## config.mk

```make
export PLATFORM = ihp-sg13g2
export DESIGN_NAME = cp0_exc
export DESIGN_NICKNAME = d
export VERILOG_FILES = /design/src/rtl/cp0_pkg.sv /design/src/rtl/cp0_timer.sv /design/src/rtl/cp0_exc.sv
export SDC_FILE = /design/constraint.sdc
export NUM_CORES = 1
export LEC_CHECK = 0
export BUFFER_PORTS_ARGS = -buffer_cell sg13g2_buf_4
export CAP_MARGIN = 10
export CORE_ASPECT_RATIO = 0.9
export CORE_UTILIZATION = 49
export DETAILED_ROUTE_END_ITERATION = 6
export GPL_ROUTABILITY_DRIVEN = 0
export PLACE_DENSITY = 0.78
export SYNTH_ARGS = -nofsm -noshare
export SYNTH_HDL_FRONTEND = slang
export SYNTH_SLANG_ARGS = --single-unit
export TNS_END_PERCENT = 1
```

## constraint.sdc

```tcl
create_clock -name clk -period 1.4 [get_ports clk]
set_clock_uncertainty 0.15 [all_clocks]
set_input_delay 0.14 -clock clk [delete_from_list [all_inputs] [get_ports clk]]
set_output_delay 0.14 -clock clk [all_outputs]
set_load 0.02 [all_outputs]
```

## src/rtl/cp0_pkg.sv

```systemverilog
// rtl/cp0_pkg.sv - CP0 register indices, exception codes, decode patterns and FSM states
package cp0_pkg;

    localparam logic [4:0] CP0_COUNT   = 5'd9;
    localparam logic [4:0] CP0_COMPARE = 5'd11;
    localparam logic [4:0] CP0_STATUS  = 5'd12;
    localparam logic [4:0] CP0_CAUSE   = 5'd13;
    localparam logic [4:0] CP0_EPC     = 5'd14;

    localparam logic [4:0] EXC_INT = 5'd0;
    localparam logic [4:0] EXC_SYS = 5'd8;
    localparam logic [4:0] EXC_RI  = 5'd10;
    localparam logic [4:0] EXC_OV  = 5'd12;

    localparam logic [31:0] INS_ERET = 32'h4200_0018;
    localparam logic [10:0] PFX_MFC0 = 11'b010000_00000;
    localparam logic [10:0] PFX_MTC0 = 11'b010000_00100;

    localparam logic [31:0] STATUS_RST  = 32'h0000_0000;
    localparam logic [31:0] EPC_RST     = 32'h0000_0000;
    localparam logic [31:0] COUNT_RST   = 32'h0000_0000;
    localparam logic [31:0] COMPARE_RST = 32'hFFFF_FFFF;

    typedef enum logic {
        RUN   = 1'b0,
        FLUSH = 1'b1
    } state_e;

endpackage

```

## src/rtl/cp0_timer.sv

```systemverilog
// rtl/cp0_timer.sv - Count/Compare registers with sticky timer-pending flag
module cp0_timer
    import cp0_pkg::*;
(
    input  logic        clk,
    input  logic        rst,
    input  logic        wr_count,
    input  logic        wr_compare,
    input  logic [31:0] wr_data,
    output logic [31:0] count,
    output logic [31:0] compare,
    output logic        pending
);

    logic [31:0] count_q, count_d;
    logic [31:0] compare_q, compare_d;
    logic        pending_q, pending_d;

    always_comb begin
        count_d   = wr_count ? wr_data : count_q + 32'd1;
        compare_d = wr_compare ? wr_data : compare_q;
        // A Compare write acknowledges the timer even if it coincides with a match
        if (wr_compare) begin
            pending_d = 1'b0;
        end else if (count_q == compare_q) begin
            pending_d = 1'b1;
        end else begin
            pending_d = pending_q;
        end
    end

    always_ff @(posedge clk) begin
        if (rst) begin
            count_q   <= COUNT_RST;
            compare_q <= COMPARE_RST;
            pending_q <= 1'b0;
        end else begin
            count_q   <= count_d;
            compare_q <= compare_d;
            pending_q <= pending_d;
        end
    end

    assign count   = count_q;
    assign compare = compare_q;
    assign pending = pending_q;

endmodule

```

## src/rtl/cp0_exc.sv

```systemverilog
// rtl/cp0_exc.sv - MEM-stage CP0 registers, exception/interrupt entry, eret and flush redirect
module cp0_exc
    import cp0_pkg::*;
#(
    parameter logic [31:0] EXC_VECTOR = 32'h0000_4180
) (
    input  logic        clk,
    input  logic        rst,
    input  logic        mem_is_nop,
    input  logic        mem_overflow,
    input  logic [4:0]  mem_exccode,
    input  logic [31:0] mem_opc,
    input  logic [31:0] mem_ins,
    input  logic [31:0] mem_rt_data,
    input  logic [5:0]  hw_int,
    output logic        kill_mem,
    output logic        flush,
    output logic        redirect_valid,
    output logic [31:0] redirect_pc,
    output logic [31:0] mfc0_data,
    output logic [31:0] status_out,
    output logic [31:0] cause_out,
    output logic [31:0] epc_out,
    output logic        exl
);

    state_e      state_q, state_d;
    logic        flush_q, flush_d;
    logic        redirect_valid_q, redirect_valid_d;
    logic [31:0] redirect_pc_q, redirect_pc_d;

    logic [7:0]  im_q, im_d;
    logic        exl_q, exl_d;
    logic        ie_q, ie_d;
    logic [4:0]  exccode_q, exccode_d;
    logic [31:0] epc_q, epc_d;

    logic [31:0] count, compare;
    logic        timer_pending;

    logic        active, is_mtc0, is_eret, int_req;
    logic        take_exc, take_eret, wr_en;
    logic [4:0]  rd, exc_code;
    logic [5:0]  ip;

    // Bubbles and the flush cycle carry nothing that may act on CP0
    assign active  = !mem_is_nop && (state_q == RUN);
    assign rd      = mem_ins[15:11];
    assign is_mtc0 = (mem_ins[31:21] == PFX_MTC0);
    assign is_eret = (mem_ins == INS_ERET);
    assign ip      = {hw_int[5] | timer_pending, hw_int[4:0]};
    assign int_req = ie_q && !exl_q && (|(im_q[7:2] & ip));

    assign take_exc  = active && ((mem_exccode != 5'd0) || mem_overflow || int_req);
    assign take_eret = active && is_eret && !take_exc;
    assign wr_en     = active && is_mtc0 && !take_exc;
    assign kill_mem  = take_exc;

    always_comb begin
        if (mem_exccode != 5'd0) begin
            exc_code = mem_exccode;
        end else if (mem_overflow) begin
            exc_code = EXC_OV;
        end else begin
            exc_code = EXC_INT;
        end
    end

    cp0_timer u_timer (
        .clk        (clk),
        .rst        (rst),
        .wr_count   (wr_en && (rd == CP0_COUNT)),
        .wr_compare (wr_en && (rd == CP0_COMPARE)),
        .wr_data    (mem_rt_data),
        .count      (count),
        .compare    (compare),
        .pending    (timer_pending)
    );

    always_comb begin
        im_d      = im_q;
        exl_d     = exl_q;
        ie_d      = ie_q;
        exccode_d = exccode_q;
        epc_d     = epc_q;
        if (take_exc) begin
            exccode_d = exc_code;
            // Nested entries keep the original return address
            if (!exl_q) begin
                epc_d = mem_opc;
                exl_d = 1'b1;
            end
        end else if (take_eret) begin
            exl_d = 1'b0;
        end else if (wr_en) begin
            case (rd)
                CP0_STATUS: begin
                    im_d  = mem_rt_data[15:8];
                    exl_d = mem_rt_data[1];
                    ie_d  = mem_rt_data[0];
                end
                CP0_EPC: epc_d = mem_rt_data;
                default: ;
            endcase
        end
    end

    always_ff @(posedge clk) begin
        if (rst) begin
            im_q      <= STATUS_RST[15:8];
            exl_q     <= STATUS_RST[1];
            ie_q      <= STATUS_RST[0];
            exccode_q <= 5'd0;
            epc_q     <= EPC_RST;
        end else begin
            im_q      <= im_d;
            exl_q     <= exl_d;
            ie_q      <= ie_d;
            exccode_q <= exccode_d;
            epc_q     <= epc_d;
        end
    end

    always_comb begin
        state_d          = state_q;
        flush_d          = 1'b0;
        redirect_valid_d = 1'b0;
        redirect_pc_d    = redirect_pc_q;
        case (state_q)
            RUN: begin
                if (take_exc) begin
                    state_d          = FLUSH;
                    flush_d          = 1'b1;
                    redirect_valid_d = 1'b1;
                    redirect_pc_d    = EXC_VECTOR;
                end else if (take_eret) begin
                    state_d          = FLUSH;
                    flush_d          = 1'b1;
                    redirect_valid_d = 1'b1;
                    redirect_pc_d    = epc_q;
                end
            end
            FLUSH: state_d = RUN;
            default: state_d = RUN;
        endcase
    end

    always_ff @(posedge clk) begin
        if (rst) begin
            state_q          <= RUN;
            flush_q          <= 1'b0;
            redirect_valid_q <= 1'b0;
            redirect_pc_q    <= 32'd0;
        end else begin
            state_q          <= state_d;
            flush_q          <= flush_d;
            redirect_valid_q <= redirect_valid_d;
            redirect_pc_q    <= redirect_pc_d;
        end
    end

    assign flush          = flush_q;
    assign redirect_valid = redirect_valid_q;
    assign redirect_pc    = redirect_pc_q;

    assign status_out = {16'd0, im_q, 6'd0, exl_q, ie_q};
    assign cause_out  = {16'd0, ip, 3'd0, exccode_q, 2'd0};
    assign epc_out    = epc_q;
    assign exl        = exl_q;

    always_comb begin
        case (rd)
            CP0_COUNT:   mfc0_data = count;
            CP0_COMPARE: mfc0_data = compare;
            CP0_STATUS:  mfc0_data = status_out;
            CP0_CAUSE:   mfc0_data = cause_out;
            CP0_EPC:     mfc0_data = epc_out;
            default:     mfc0_data = 32'd0;
        endcase
    end

endmodule

```

# After elaboration in Yosys (flattened, before gate mapping)
# Cells that the tools add are included.
[classes] add_sub_neg=1 eq_ne=10 mux=18 n_bitwise=5 n_reduce_logical=28
[ops] cell="32-bit two-way mux" n=8
[ops] cell="32-bit one-hot mux with 5 select lines" n=1
[ops] cell="32-bit by 1-bit adder with 32-bit output (second input constant)" n=1
[ops] cell="32-bit by 31-bit equality test with 1-bit output (second input constant)" n=1
[ops] cell="32-bit equality test" n=1
[ops] cell="5-bit by 4-bit equality test with 1-bit output (second input constant)" n=5
[ops] cell="11-bit by 10-bit equality test with 1-bit output (second input constant)" n=1
[ops] cell="1-bit logical AND" n=10
[ops] cell="4-bit AND reduction" n=2
[ops] cell="6-bit AND" n=1
[ops] cell="1-bit two-way mux" n=6
[ops] cell="2-bit nonzero test" n=3
[ops] cell="3-bit nonzero test" n=2
[ops] cell="6-bit OR reduction" n=1
[ops] cell="5-bit two-way mux" n=1
[ops] cell="5-bit nonzero test" n=1
[ops] cell="4-bit two-way mux" n=1
[ops] cell="2-bit != test (second input constant)" n=2
[ops] cell="2-bit AND reduction" n=2
[ops] cell="2-bit OR reduction" n=2
[ops] cell="1-bit logical NOT" n=3
[ops] cell="1-bit NOT" n=3
[ops] cell="1-bit logical OR" n=2
[ops] cell="1-bit one-hot mux with 2 select lines" n=1
[ops] cell="1-bit bitwise OR" n=1
[word_totals] regBits=146 inputBits=111 elab_cells=73

# Logic depth before layout (Yosys ltp)
# Gate-level depths: netlist of the first run.
[depth] word_depth=11 mapped_depth=10

# Hierarchy
# A second synthesis of the first run with hierarchy kept.
[hier_totals] cells_unflattened=1061 area_unflattened_um2=16278.7
[by_module_without_submodules] module="cp0_exc" instances=1 cells_each=659 area_per_inst_um2=9779.5
[by_module_without_submodules] module="cp0_timer" instances=1 cells_each=402 area_per_inst_um2=6499.2

# Worst setup path before layout of the first run
# No wires, ideal clock.
[synth_path] path_kind="register -> register" start="register state_q" end="register epc_q[27], in the netlist epc_out[27]" setup_ns=0.124 t_arrival_ns=1.202 required_ns=1.126 path_slack_ns=-0.075 path_stages_with_launch=9 n_path_buf=2 path_cell_list="dfrbpq_1 -> nor4_2 -> nand4_1 -> nor3_2 -> buf_2 -> buf_8 -> mux2_1 -> a21oi_1 -> nor2_1"
[synth_via] elab_chain_len=7
[synth_lines] element="start, declared" line="cp0_exc.sv:27" text="state_e state_q, state_d;"
[synth_lines] element="start signal, assigned" line="cp0_exc.sv:155" text="state_q <= state_d;"
[synth_lines] element="1-bit NOT (no source line) *"
[synth_lines] element="1-bit logical AND *" line="cp0_exc.sv:47" text="assign active = !mem_is_nop && (state_q == RUN);"
[synth_lines] element="1-bit logical AND" line="cp0_exc.sv:54" text="assign take_exc = active && ((mem_exccode != 5'd0) || mem_overflow || int_req);"
[synth_lines] element="1-bit logical NOT" line="cp0_exc.sv:55, cp0_exc.sv:56"
[synth_lines] element="1-bit logical AND (on tied branches)" line="cp0_exc.sv:55, cp0_exc.sv:56"
[synth_lines] element="2-bit != test (no source line) or 2-bit nonzero test (tied branches)"
[synth_lines] element="4-bit AND reduction (no source line)"
[synth_lines] element="end signal, assigned" line="cp0_exc.sv:120" text="epc_q <= epc_d;"
[synth_lines] element="end, declared" line="cp0_exc.sv:36" text="logic [31:0] epc_q, epc_d;"
# Mark *: on every way between the ends. The rest lies on a longest branch, timed or not.
# A chain may end at the register's enable or synchronous reset.

# Final worst setup path of the first run
[layout_path] start="input mem_exccode[0]" end="output kill_mem"
[layout_via] elab_chain_len=4
[layout_lines] element="start, declared" line="cp0_exc.sv:11" text="input logic [4:0] mem_exccode,"
[layout_lines] element="5-bit nonzero test" line="cp0_exc.sv:54"
[layout_lines] element="1-bit logical OR (2 in series)" line="cp0_exc.sv:54"
[layout_lines] element="1-bit logical AND" line="cp0_exc.sv:54"
[layout_lines] element="end, declared" line="cp0_exc.sv:16" text="output logic kill_mem,"
# No other way between the ends.

==> impl.org, run 1 <==
** Routing
- After the first detailed-routing iteration, the DRC count stood at between 700 and 800.
- Detailed-routed wire length on Metal4 :: roughly 3.1 mm
- Detailed Routing Iterations Pass 1 :: 4
- Length of routed wiring on Metal2 :: roughly 27 mm
- After detailed routing, the average wire length per cell comes to slightly above 30 µm.
- The detail route stage leaves a number of antenna-violating nets equal to 0.
- Vias per inst :: ~5.8
- Residual DRC count :: 0
- Wire segments on Metal3 add up to ~21 mm in the final route.
- Detailed-route via count :: a little under 10000
- For this block, the routed nets add up to 51.38 mm of wire.

** Floorplanning
- The region available for standard cell placement spans ~0.033 mm².
- Across the placement rows, the number of tap cells is 0.
- Height of the die :: 209.0 µm
- Count of standard-cell rows :: 45
- For this design the top-level I/O count stands at 275.
- The die is 228.4 µm wide.
- Die Footprint :: 0.04774 mm²
- Initial core utilization :: 50.24%

** Clock network
- The cell sitting at the root of the clock tree is a sg13g2_buf_8.
- The clock net in this run drives a total of approximately 150 sinks.
- After clock tree synthesis, the clock-pin slew on the worst setup and hold paths is 30 ps.
- In this run the number of H-tree levels came out at 5.
- The number of clock buffers added by TritonCTS is 49.
- Clock tree from TritonCTS :: built
- Latest clock arrival within the worst-skew pair :: 370 ps
- The longest clock path from root to sink contains 3 buffers.

** Global route
- Maximum number of pins on one net before global-route repair :: 17
- Global routing used 0.6616% of the available Metal4 tracks.
- The first global-routing pass estimated about 75 mm of wire.
- Global routing used about 36% of the available Metal2 tracks.
- Total global-route track usage :: 13.89%
- Gr busiest metal :: Metal2
- The number of antenna violations at the first check in global routing is 0.
- Summed over all layers, the global routing overflow is 0.
- For this run, global-route usage on Metal3 was measured as between 20% and 30%.
- The number of global-route vias before repair was a little under 10000.

** Worst hold path
- Class of the worst hold path :: in2reg

** STA
- Timing would allow up to just under 600 MHz.
- Final Hold Violating Endpoints :: 0
- Final hold analysis gives a worst-case slack of slightly above 70 ps.
- Once routing completed, OpenROAD measured the worst setup slack at -330.2 ps.
- At the pin with the least slew margin, the transition time is 280.0 ps.
- Max-fanout violation count :: 1
- The routed design could run at a clock period as short as about 1700 ps.
- Setup repair after global routing missed its margin :: yes
- Adding up every negative setup slack in the final design gives -32070 ps.
- Fin crit share :: 123.6%
- The final count of pins violating max slew is 0.
- Max_slew headroom :: between 80% and 90%
- Count of final setup violators :: 155

** Status
- Violated checks :: fanout limit, setup timing
- Run status :: finished, violations left

** Cells and area
- In the final layout, the share of cells above drive strength 1 is between 20% and 30%.
- From synthesis to final layout, the design area changed by 54.04%.
- The top cell types in the final layout, fill and taps aside, are sg13g2_buf_4, sg13g2_tiehi, sg13g2_dfrbpq_1.
- The finished layout holds between 1500 and 2000 standard cells, fillers aside.
- Number of nets in the layout :: approximately 1800
- Fill cell count :: roughly 1300
- Diode count :: 0
- After routing the design area is about 0.025 mm².
- The library cell used most frequently in the layout, excluding fill and tap cells, is sg13g2_buf_4.

** Logic synthesis
- Count of state elements after synthesis :: roughly 150
- Count of mapped cells out of synthesis :: ~1100
- Number of unique standard cell types used by synthesis :: 35
- Sequential elements use 43.08% of the synthesized area.
- Average cell area after synthesis :: 15.59 µm²
- For this run, the number of Yosys warnings is 1.
- The cell area that synthesis handed to floorplanning was approximately 0.016 mm².

** Job
- Max-cap violations in this run came to 0.

** Power and ir drop
- The analysis attributes to cell leakage a power of ~700 nW.
- Power density cells :: 471.6 mW/mm²
- VDD sags by at most 21.23 mV.

** Critical path
- The worst setup path is launched from a primary input.
- Crit path capture type :: primary output
- Type of the setup path with the least slack :: in2out
- For the worst setup path, the data required time is about 1100 ps.
- Crit Path Max Fanout :: 4
- Data arrival time of the critical path :: 1440 ps

** Placed design
- The HPWL after detailed placement is roughly 40 mm.
- OpenSTA, run right after detailed placement, puts the worst setup slack at -231.9 ps.
- Number of port buffers :: about 230
- Placed cells :: 1554
- Once placement finished, the instance area stood at ~0.022 mm².
-- cell type report --
cell class	count	area [µm²]	area share, %
Multi-Input combinational cell	732	7927	31.20
Inverter	35	212.3	0.8357
Tie cell	188	1364	5.371
Clock buffer	49	1504	5.921
Clock inverter	15	81.65	0.3214
Timing Repair Buffer	533	7198	28.33
Sequential cell	145	7116	28.01
-- worst max-delay path, cell delays in order --
cell	delay (ps)
sg13g2_buf_4	60
sg13g2_dlygate4sd3_1	410
sg13g2_nor4_2	270
sg13g2_nand2_1	130
sg13g2_a22oi_1	130
sg13g2_buf_4	130
sg13g2_inv_4	30
sg13g2_buf_8	70
sg13g2_buf_16	70
-- state kept, by name (all words and copies together), names as in the netlist --
name	cells
epc_out	32
redirect_pc	32
u_timer.compare	32
u_timer.count	32
im_q	8
exccode_q	5
exl	1
ie_q	1
state_q	1
u_timer.pending	1
-- metal layers --
metal   part of all wire (%)  vias to the layer above
Metal5                  0.11                        -
Metal4                   6.1                        8
Metal3                    41                      395
Metal2                    53                     4623
Metal1                     -                     4758
-- worst paths after layout --
path	cells after the start	start	slack [ps]	to
hold / removal	6	mem_ins[4]	70	redirect_pc[8]$_SDFFE_PP0P_
setup reg to reg	12	im_q[2]$_SDFFE_PP0P_	-280	epc_out[10]$_SDFFE_PP0P_
hold reg to reg	2	redirect_pc[18]$_SDFFE_PP0P_	140	redirect_pc[18]$_SDFFE_PP0P_
setup / recovery	9	mem_exccode[0]	-330	kill_mem
-- synthesized netlist by cell type --
cell,instances,share of area [%]
sg13g2_tiehi,1,0.044
sg13g2_buf_8,12,1.7
sg13g2_and4_1,4,0.35
sg13g2_nor2_2,2,0.13
sg13g2_dfrbpq_1,145,43
sg13g2_nor2_1,58,2.6
sg13g2_or3_1,2,0.15
sg13g2_o21ai_1,65,3.6
sg13g2_nand4_1,26,1.7
sg13g2_nand3b_1,1,0.077
sg13g2_nor3_1,22,1.2
sg13g2_inv_1,35,1.2
sg13g2_nand2_2,2,0.13
sg13g2_nor4_1,7,0.46
sg13g2_buf_2,31,1.7
sg13g2_a22oi_1,35,2.3
sg13g2_and3_1,1,0.077
sg13g2_a21oi_2,1,0.088
sg13g2_mux2_1,88,9.7
sg13g2_nor4_2,4,0.53
sg13g2_nor2b_1,32,1.8
sg13g2_or2_1,33,1.8
sg13g2_a221oi_1,1,0.088
sg13g2_tielo,1,0.044
sg13g2_and2_1,20,1.1
sg13g2_nand2b_1,1,0.055
sg13g2_xor2_1,14,1.2
sg13g2_nand3_1,9,0.50
sg13g2_a21oi_1,144,7.9
sg13g2_xnor2_1,49,4.3
sg13g2_nand2_1,104,4.6
sg13g2_buf_4,11,0.97
sg13g2_nor3_2,7,0.69
sg13g2_buf_1,89,3.9
sg13g2_buf_16,1,0.28
-- logic make-up after synthesis --
family	after synthesis	synth area share (%)
and+or+nand+nor	335	17.89
AOI/OAI and AO/OA	246	13.98
buffers and inverters	179	9.738
DFF	145	43.08
muxes	88	9.683
xor gates and xnor gates	63	5.546
other	2	0.08803
-- where the power goes --
group | switching [W] | total (W) | internal (W)
Combinational | 0.000638 | 0.00131 | 0.000670
Clock | 0.00156 | 0.00498 | 0.00342
Sequential | 0.0000968 | 0.00570 | 0.00560
-- timing repair --
action | CTS | global route
setup endpoints to repair | 179 | 179
setup buffers | 7 | 0
hold buffers | 72 | 0
pin swaps | 14 | 13
endpoints found under the hold margin | 112 | 0
gates resized for setup | 40 | 69
-- through the flow --
stage	util [%]	power, W
finish	77.40	0.01198
detailed placement	67.28	0.006811
CTS	76.40	0.01190
global placement	67.28	0.006794
global route	77.40	0.01228
floorplan	-	0.006240
(Power assumes the default switching activity.)
==> run 2: changes to the inputs <==
--- a/config.mk
+++ b/config.mk
@@ -5,13 +5,14 @@
 export SDC_FILE = /design/constraint.sdc
 export NUM_CORES = 1
 export LEC_CHECK = 0
+export ABC_AREA = 1
 export BUFFER_PORTS_ARGS = -buffer_cell sg13g2_buf_4
 export CAP_MARGIN = 10
 export CORE_ASPECT_RATIO = 0.9
-export CORE_UTILIZATION = 49
+export CORE_UTILIZATION = 48
 export DETAILED_ROUTE_END_ITERATION = 6
 export GPL_ROUTABILITY_DRIVEN = 0
-export PLACE_DENSITY = 0.78
+export PLACE_DENSITY = 0.79
 export SYNTH_ARGS = -nofsm -noshare
 export SYNTH_HDL_FRONTEND = slang
 export SYNTH_SLANG_ARGS = --single-unit
==> run 2 against run 1 <==
- the run still ends with fanout limit, setup timing unresolved
- clock-buffer cell count did not move
- utilization rose by 3.6 points
- critical path depth rose by 4
- worst setup slack got worse by 370 ps
- sequential power barely moved
- register-to-register slack got worse by 420 ps
- first-iteration DRC count rose by 33%
- maximum frequency fell by 17%
- sequential share of layout area rose by 1.2 points
- final area fell by 4.2%
- critical endpoint is now u_timer.count[28]$_SDFF_PP0_
- highest routed layer unchanged
==> impl.org, run 2 <==
** Status
- Run status :: finished, violations left
- The final reports fail on fanout limit, setup timing.

** Critical path
- Crit. Startpoint :: u_timer.count[0]$_SDFF_PP0_
- Crit Path Max Fanout :: 3 (-1)
- In this design, the critical path's most frequently occurring cell is sg13g2_nor3_2.
- Last element of the critical path :: u_timer.count[28]$_SDFF_PP0_
- Crit Reg-Reg Endpoint :: u_timer.count[28]$_SDFF_PP0_
- The startpoint identified for the worst register-to-register timing path is u_timer.count[0]$_SDFF_PP0_.
- The total number of cells along the worst setup path was 13 (+4).
- Depth of the worst register-to-register path :: 13 (+1)
- The critical path in this run is classified as reg2reg.
- On the critical path the largest part of the delay comes from simple AND/OR/NAND/NOR gates.
- Worst Path Required :: 1510 ps (+400 ps)
- STA classifies the critical path endpoint as a flip-flop.
- The endpoint arrival time on the critical path was 2200 ps (+760 ps).
- Critical Path Slowest Stage Cell :: sg13g2_nand4_1
- The buffers plus inverters on the worst setup path came to 2 (-4).
- R2R setup slack :: -700 ps (-420 ps)
- The delay of the slowest cell on the worst path came to 200 ps (-210 ps).
- Category of the worst setup path launch point :: flip-flop
- Cells traversed along the worst timing path :: nand3_1 > nor3_2 > nand4_1 > nor3_2 > nand4_1 > nor3_2 > nand4_1 > buf_2 > nor3_2 > buf_1 > nand2_1 > xor2_1 > a21oi_1

** STA
- The final count of pins violating max slew is 0 (unchanged).
- The final critical-path setup slack was -696.5 ps (-366.3 ps).
- Max_slew headroom :: 89.43% (+0.60 points)
- Transition time at the pin with the least slew margin :: 264.9 ps (-15.11 ps)
- Maximum frequency from static timing analysis :: 477.0 MHz (-17%)
- Max-fanout violation count :: 1 (unchanged)
- The hold violation total from the final report came to 0 (unchanged).
- The smallest hold slack is 114.3 ps (+42.74 ps).
- The fraction of the cycle the final worst path needs came to 149.8% (+26 points).
- Setup repair after global routing could not meet its margin everywhere.
- The time the final worst path needs with I/O delays and setup is 2097 ps (+366.3 ps).
- The final setup violation count is 153 (-1.3%).

** Clock network
- TritonCTS built the clock tree.
- Number of sinks on the clock net :: 145 (unchanged)
- Num CTS Buffers :: 49 (unchanged)
- Latest clock arrival within the worst-skew pair :: 380 ps (about the same)
- Clock root buffer :: sg13g2_buf_8
- Maximum clock insertion buffer count :: 3 (unchanged)
- CTS clk-pin slew, worst paths :: 30 ps (about the same)
- Htree depth :: 5 (unchanged)

** Routing
- Residual DRC count :: 0 (unchanged)
- The number of DRC markers after the initial detailed-route iteration came to 1008 (+33%).
- The detailed-routed wire length on Metal4 came to 5.567 mm (+78%).
- The final antenna-violating net count is 0 (unchanged).
- Detail Route Metal3 WL :: 21.36 mm (+2.1%)
- Detailed Routing Iterations Pass 1 :: 5 (+1)
- Length of routed wiring on Metal2 :: 26.11 mm (-4.3%)
- Wirelength per Cell :: 31.47 µm (+4.0%)
- The total wire length after detailed routing is 53.16 mm (+3.5%).
- The routed via count divided by cell count came to 5.982 (+3.8%).
- Detailed-route via count :: 10100 (+3.3%)

** Logic synthesis
- The proportion of netlist area held by the largest area contributor was 47.81% (+4.7 points).
- Post-synthesis cell area :: 0.01486 mm² (-9.9%)
- Count of state elements after synthesis :: 145 (unchanged)
- Count of warnings emitted by yosys :: 1 (unchanged)
- The post-synthesis sequential area ratio was 47.81% (+4.7 points).
- The most common cell in the synthesized netlist is sg13g2_a21oi_1.
- Number of unique standard cell types used by synthesis :: 31 (-11%)
- After synthesis, the cell types taking the most area are sg13g2_dfrbpq_1, sg13g2_a21oi_1, sg13g2_o21ai_1, sg13g2_buf_1, sg13g2_nand2_1.
- Ranked by instance count, the synthesized netlist is headed by sg13g2_a21oi_1, sg13g2_dfrbpq_1, sg13g2_buf_1.
- Top flip-flop cell by instance count after synthesis :: sg13g2_dfrbpq_1
- The post-synthesis area per instance came to 14.33 µm² (-8.1%).
- Yosys top cell by area :: sg13g2_dfrbpq_1
- Count of mapped cells out of synthesis :: 1037 (-2.0%)

** Cells and area
- Leaving out fill and tap cells, the most frequent cells in the layout are sg13g2_buf_4, sg13g2_a21oi_1, sg13g2_tiehi.
- The fraction of final layout cells with drive strength greater than 1 is 26.82% (-0.70 points).
- The library cell used most frequently in the layout, excluding fill and tap cells, is sg13g2_buf_4.
- The area growth from synthesis to layout is 63.74%.
- Post-route design area :: 0.02433 mm² (-4.2%)
- Diode count :: 0 (unchanged)
- Number of nets in the layout :: 1787 (-0.45%)

** Floorplanning
- The horizontal extent of the die came to 220.5 µm (-3.5%).
- Count of pins on the block boundary :: 275 (unchanged)
- Tap cells :: 0 (unchanged)
- The area of the core was 0.03004 mm² (-8.5%).
- The number of core rows came to 43 (-4.4%).
- Die Footprint :: 0.04452 mm² (-6.8%)
- Initial core utilization :: 49.47% (-0.77 points)
- Height of the die :: 201.9 µm (-3.4%)

** Global route
- The global-route wire length before repair was 72.29 mm (-3.8%).
- The number of antenna violations at the first check in global routing came to 0 (unchanged).
- Overflow after GRT :: 0 (unchanged)
- The maximum number of pins on one net before global-route repair was 17 (unchanged).
- The overall fraction of global-route tracks in use came to 14.43% (+0.54 points).
- The number of global-route vias before repair is 9398 (-2.4%).

** Placed design
- The number of I/O port buffers was 231 (unchanged).
- The worst slack at placement is -605.3 ps (-373.4 ps).
- Detailed-placement wirelength estimate :: 37.33 mm (-4.8%)
- The post-place instance area came to 0.02084 mm² (-5.6%).

** Power and ir drop
- Post-layout power :: 0.01196 W (-0.18%)
- VDD IR-drop max :: 5.352 mV (-75%)
- The power per standard cell area was 491.5 mW/mm² (+4.2%).
- Leakage power summed over all cells :: 626.8 nW (-12%)

** Job
- Max capacitance violation total :: 0 (unchanged)

** Worst hold path
- Class of the worst hold path :: in2reg
## run 2: changes by cell type after synthesis, moves of 17 or more
cell / delta
sg13g2_nor2b_1: +30
sg13g2_or2_1: -32
sg13g2_mux2_1: -88
sg13g2_a21oi_1: +38
sg13g2_o21ai_1: +48
sg13g2_inv_1: +49
sg13g2_and2_1: -17
sg13g2_buf_2: -30
sg13g2_buf_1: +38
## run 2: timing repair
item	CTS	global route
endpoints found under the setup margin	176	178
gates cloned	0	0
hold buffers	72	0
gates resized for setup	60	69
hold endpoints to repair	110	0
pin swaps	3	7
setup buffers	1	1
## run 2: layout make-up
cell class | count | area, µm²
clock buffer | 49 | 1504
clock inverter | 15 | 81.65
tie | 188 | 1364
multi-input combinational | 675 | 6579
inverter | 84 | 475.4
sequential | 145 | 7105
timing repair buffer | 533 | 7221
fill | 1060 | 5706
## run 2: layer usage
metal / share of wire [%] / GRT usage, % / up-vias
Metal5: 0.23 / 0.07870 / -
Metal3: 40 / 21.72 / 745
Metal4: 10 / 1.150 / 20
Metal2: 49 / 36.22 / 4681
Metal1: - / - / 4658
## run 2: metrics by stage
stage / setup TNS (ps) / std cells / utilization [%]
6_report: -48590 / 1689 / 81.00
5_1_grt: -62500 / 1689 / 81.00
4_1_cts: -30330 / 1688 / 79.43
3_5_place_dp: -49640 / 1551 / 69.37
3_3_place_gp: -44770 / 1549 / 69.33
2_1_floorplan: -32650 / 1223 / -
## run 2: cell families after synthesis
family	share of synthesized area (%)
simple gates	16.91
xor+xnor	4.884
buf+inv	9.757
flops	47.81
other cells	0.09769
compound gates	20.54
## run 2: worst reg2reg max path: cells and delay by family, from the launching register on
family | cells | stage delay [ps]
AOI/OAI and AO/OA | 1 | 70
xor gates and xnor gates | 1 | 110
and+or+nand+nor | 9 | 1220
buffers and inverters | 2 | 260
DFF | 1 | 180
## run 2: worst min-delay path by stage
| stage | cells after the start | startpoint | slack [ps] | to |
|---|---|---|---|---|
| 2_1_floorplan | 2 | mem_exccode[2] | 130 | exccode_q[2]$_SDFFE_PP0P_ |
| 3_3_place_gp | 2 | exccode_q[4]$_SDFFE_PP0P_ | 140 | exccode_q[4]$_SDFFE_PP0P_ |
| 3_5_place_dp | 2 | exccode_q[4]$_SDFFE_PP0P_ | 150 | exccode_q[4]$_SDFFE_PP0P_ |
| 4_1_cts | 6 | mem_ins[15] | 70 | im_q[4]$_SDFFE_PP0P_ |
| 5_1_grt | 6 | mem_ins[15] | 110 | im_q[4]$_SDFFE_PP0P_ |
| 6_report | 6 | mem_ins[15] | 110 | im_q[4]$_SDFFE_PP0P_ |
## run 2: report_power, final
part / internal [W] / switching (W)
Combinational: 0.000592 / 0.000629
Clock: 0.00342 / 0.00160
Sequential: 0.00561 / 0.000106
==> run 3: changes to the inputs <==
--- a/config.mk
+++ b/config.mk
@@ -7,12 +7,13 @@
 export LEC_CHECK = 0
 export ABC_AREA = 1
 export BUFFER_PORTS_ARGS = -buffer_cell sg13g2_buf_4
-export CAP_MARGIN = 10
+export CELL_PAD_IN_SITES_DETAIL_PLACEMENT = 0
+export CELL_PAD_IN_SITES_GLOBAL_PLACEMENT = 1
 export CORE_ASPECT_RATIO = 0.9
-export CORE_UTILIZATION = 48
+export CORE_UTILIZATION = 36
 export DETAILED_ROUTE_END_ITERATION = 6
 export GPL_ROUTABILITY_DRIVEN = 0
-export PLACE_DENSITY = 0.79
+export PLACE_DENSITY_LB_ADDON = 0.1
 export SYNTH_ARGS = -nofsm -noshare
 export SYNTH_HDL_FRONTEND = slang
 export SYNTH_SLANG_ARGS = --single-unit
==> run 3 against run 2 <==
- maximum frequency is 4.3% higher
- the flow still finishes with violations (fanout limit, setup timing)
- first-iteration DRC count shrank 59%
- register-to-register slack better by 90 ps
- worst setup slack improved by 86 ps
- sequential share of layout area hardly changed
- flip-flop and latch count is the same
==> impl.org, run 3 (same netlist as run 2, synthesis figures left out) <==
** Status
- Run status :: finished, violations left
- Violated checks :: fanout limit, setup timing

** STA
- The slew at the pin closest to its max-slew limit came to 265.0 ps (+0.08202 ps).
- The final count of pins violating max slew is 0 (unchanged).
- Final Critical Period :: 2011 ps (-85.92 ps)
- Max-fanout violation count :: 1 (unchanged)
- Minimum hold slack :: 20.75 ps (-93.56 ps)
- The final critical-path setup slack is -610.6 ps (+85.92 ps).
- Setup repair after global routing missed its margin :: yes
- Max_slew headroom :: 89.43% (about the same)
- The upper clock frequency limit was 497.4 MHz (+4.3%).
- The final setup violation count came to 147 (-3.9%).
- The fraction of the cycle the final worst path needs was 143.6% (-6.1 points).
- The hold violation total from the final report came to 0 (unchanged).
- The total negative slack for setup checks came to -47740 ps (+846.8 ps).

** Placed design
- The post-place instance area was 0.02090 mm² (+0.29%).
- Worst slack at placement :: -558.7 ps (+46.68 ps)
- The HPWL after detailed placement was 38.72 mm (+3.7%).
- The number of I/O port buffers came to 231 (unchanged).

** Worst hold path
- Class of the worst hold path :: in2reg

** Cells and area
- Leaving out fill and tap cells, the most frequent cells in the layout are sg13g2_buf_4, sg13g2_a21oi_1, sg13g2_dfrbpq_1, sg13g2_tiehi, sg13g2_buf_1.
- The final antenna diode count was 0 (unchanged).
- Fraction of final layout cells sized beyond drive strength 1 :: 25.86% (-0.96 points)
- Most common library cell in the layout ignoring fill and taps :: sg13g2_buf_4
- Relative to the synthesized area, the layout overhead comes to 63.47%.
- Post-route design area :: 0.02429 mm² (-0.16%)
- Number of nets in the layout :: 1807 (+1.1%)

** Global route
- The number of antenna violations at the first check in global routing is 0 (unchanged).
- Maximum number of pins on one net before global-route repair :: 17 (unchanged)
- Overflow after GRT :: 0 (unchanged)
- The overall fraction of global-route tracks in use is 11.06% (-3.4 points).
- Global-route wire length before repair :: 69.47 mm (-3.9%)
- The number of global-route vias before repair is 9236 (-1.7%).

** Power and ir drop
- The power per standard cell area is 489.2 mW/mm² (-0.46%).
- The power after layout was 0.01188 W (-0.62%).
- The largest vdd supply drop came to 21.29 mV (+300%).
- The static leakage was 1205 nW (+92%).

** Floorplanning
- Initial core utilization :: 36.81% (-13 points)
- Placeable core area :: 0.04037 mm² (+34%)
- Height of the die :: 227.7 µm (+13%)
- The total I/O pin count is 275 (unchanged).
- The number of core rows was 50 (+16%).
- Tap cells :: 0 (unchanged)
- The area enclosed by the die boundary was 0.05674 mm² (+27%).
- Die span in x :: 249.2 µm (+13%)

** Critical path
- Crit path capture type :: flip-flop
- Data arrival time of the critical path :: 2120 ps (-80 ps)
- Crit Path Max Fanout :: 3 (unchanged)
- The required time of the critical path is 1510 ps (about the same).
- Type of the setup path with the least slack :: reg2reg
- Category of the worst setup path launch point :: flip-flop

** Clock network
- Clock tree from TritonCTS :: built
- CTS clk-pin slew, worst paths :: 30 ps (about the same)
- The number of buffers created by CTS is 49 (unchanged).
- The tree is rooted in a sg13g2_buf_8.
- Maximum clock insertion buffer count :: 3 (unchanged)
- The latest clock arrival within the worst-skew pair came to 370 ps (about the same).
- Number of sinks on the clock net :: 145 (unchanged)
- The number of H-tree levels was 5 (unchanged).

** Routing
- Residual DRC count :: 0 (unchanged)
- Detailed Route WL :: 47.63 mm (-10%)
- Wirelength per Cell :: 27.87 µm (-11%)
- The number of DRC markers after the initial detailed-route iteration is 417 (-59%).
- Detailed-route via count :: 8832 (-13%)
- The final antenna-violating net count was 0 (unchanged).
- Detailed Routing Iterations Pass 1 :: 4 (-1)
- The routed via count divided by cell count is 5.168 (-14%).

** Job
- Max capacitance violation total :: 0 (unchanged)
-- run 3: cell count changes in the layout (fill, tap and decap cells not counted), sizes merged --
cell and change:
buf +20
-- run 3: timing repair --
item,CTS,global route
setup endpoints to repair,178,177
setup buffers,16,2
hold endpoints to repair,111,0
pin swaps,3,17
hold buffers,72,0
resized for setup,36,69
-- run 3: cell type report --
cell class / count / area, µm²
Clock inverter: 15 / 81.65
Inverter: 84 / 469.9
Multi-Input combinational cell: 675 / 6468
Clock buffer: 49 / 1504
Fill cell: 2196 / 16080
Sequential cell: 145 / 7103
Tie cell: 188 / 1364
Timing Repair Buffer: 553 / 7299
-- run 3: stage by stage --
stage | util [%] | instances
final | 60.17 | 1709
after global routing | 60.17 | 1709
after CTS | 59.29 | 1709
after detailed placement | 51.77 | 1557
after global placement | 51.77 | 1557
after floorplan | - | 1223
-- run 3: path summary, 6_finish.rpt --
path	from	end	slack, ps	depth (start not counted)
max	u_timer.count[2]$_SDFF_PP0_	u_timer.count[31]$_SDFF_PP0_	-610	15
min	mem_overflow	exl$_SDFFE_PP0P_	20	5
max reg2reg	u_timer.count[2]$_SDFF_PP0_	u_timer.count[31]$_SDFF_PP0_	-610	15
min reg2reg	redirect_pc[8]$_SDFFE_PP0P_	redirect_pc[8]$_SDFFE_PP0P_	160	2
-- run 3: critical path: stages, from the launching register on --
cell and delay [ps]:
sg13g2_dfrbpq_1 180, sg13g2_nand3_1 120, sg13g2_nor3_2 120, sg13g2_nand4_1 160, sg13g2_buf_1 110, sg13g2_nor3_2 90
sg13g2_nand4_1 100, sg13g2_buf_2 110, sg13g2_nor3_2 90, sg13g2_nand4_1 170, sg13g2_nor3_2 140, sg13g2_nand2_2 80
sg13g2_nor2_2 70, sg13g2_nand3_1 70, sg13g2_nor2b_1 90, sg13g2_nor2b_2 40
-- run 3: power by group --
group | switching [W] | internal, W
Clock | 0.00157 | 0.00342
Sequential | 0.000100 | 0.00561
Combinational | 0.000572 | 0.000609
-- run 3: per-layer routing --
layer   wire length [µm]  GRT usage [%]  vias to the layer above
Metal5                21              0                        -
Metal1                 -              -                     4696
Metal3             23620          19.69                      159
Metal4              1095         0.3004                        2
Metal2             22900          24.71                     3975
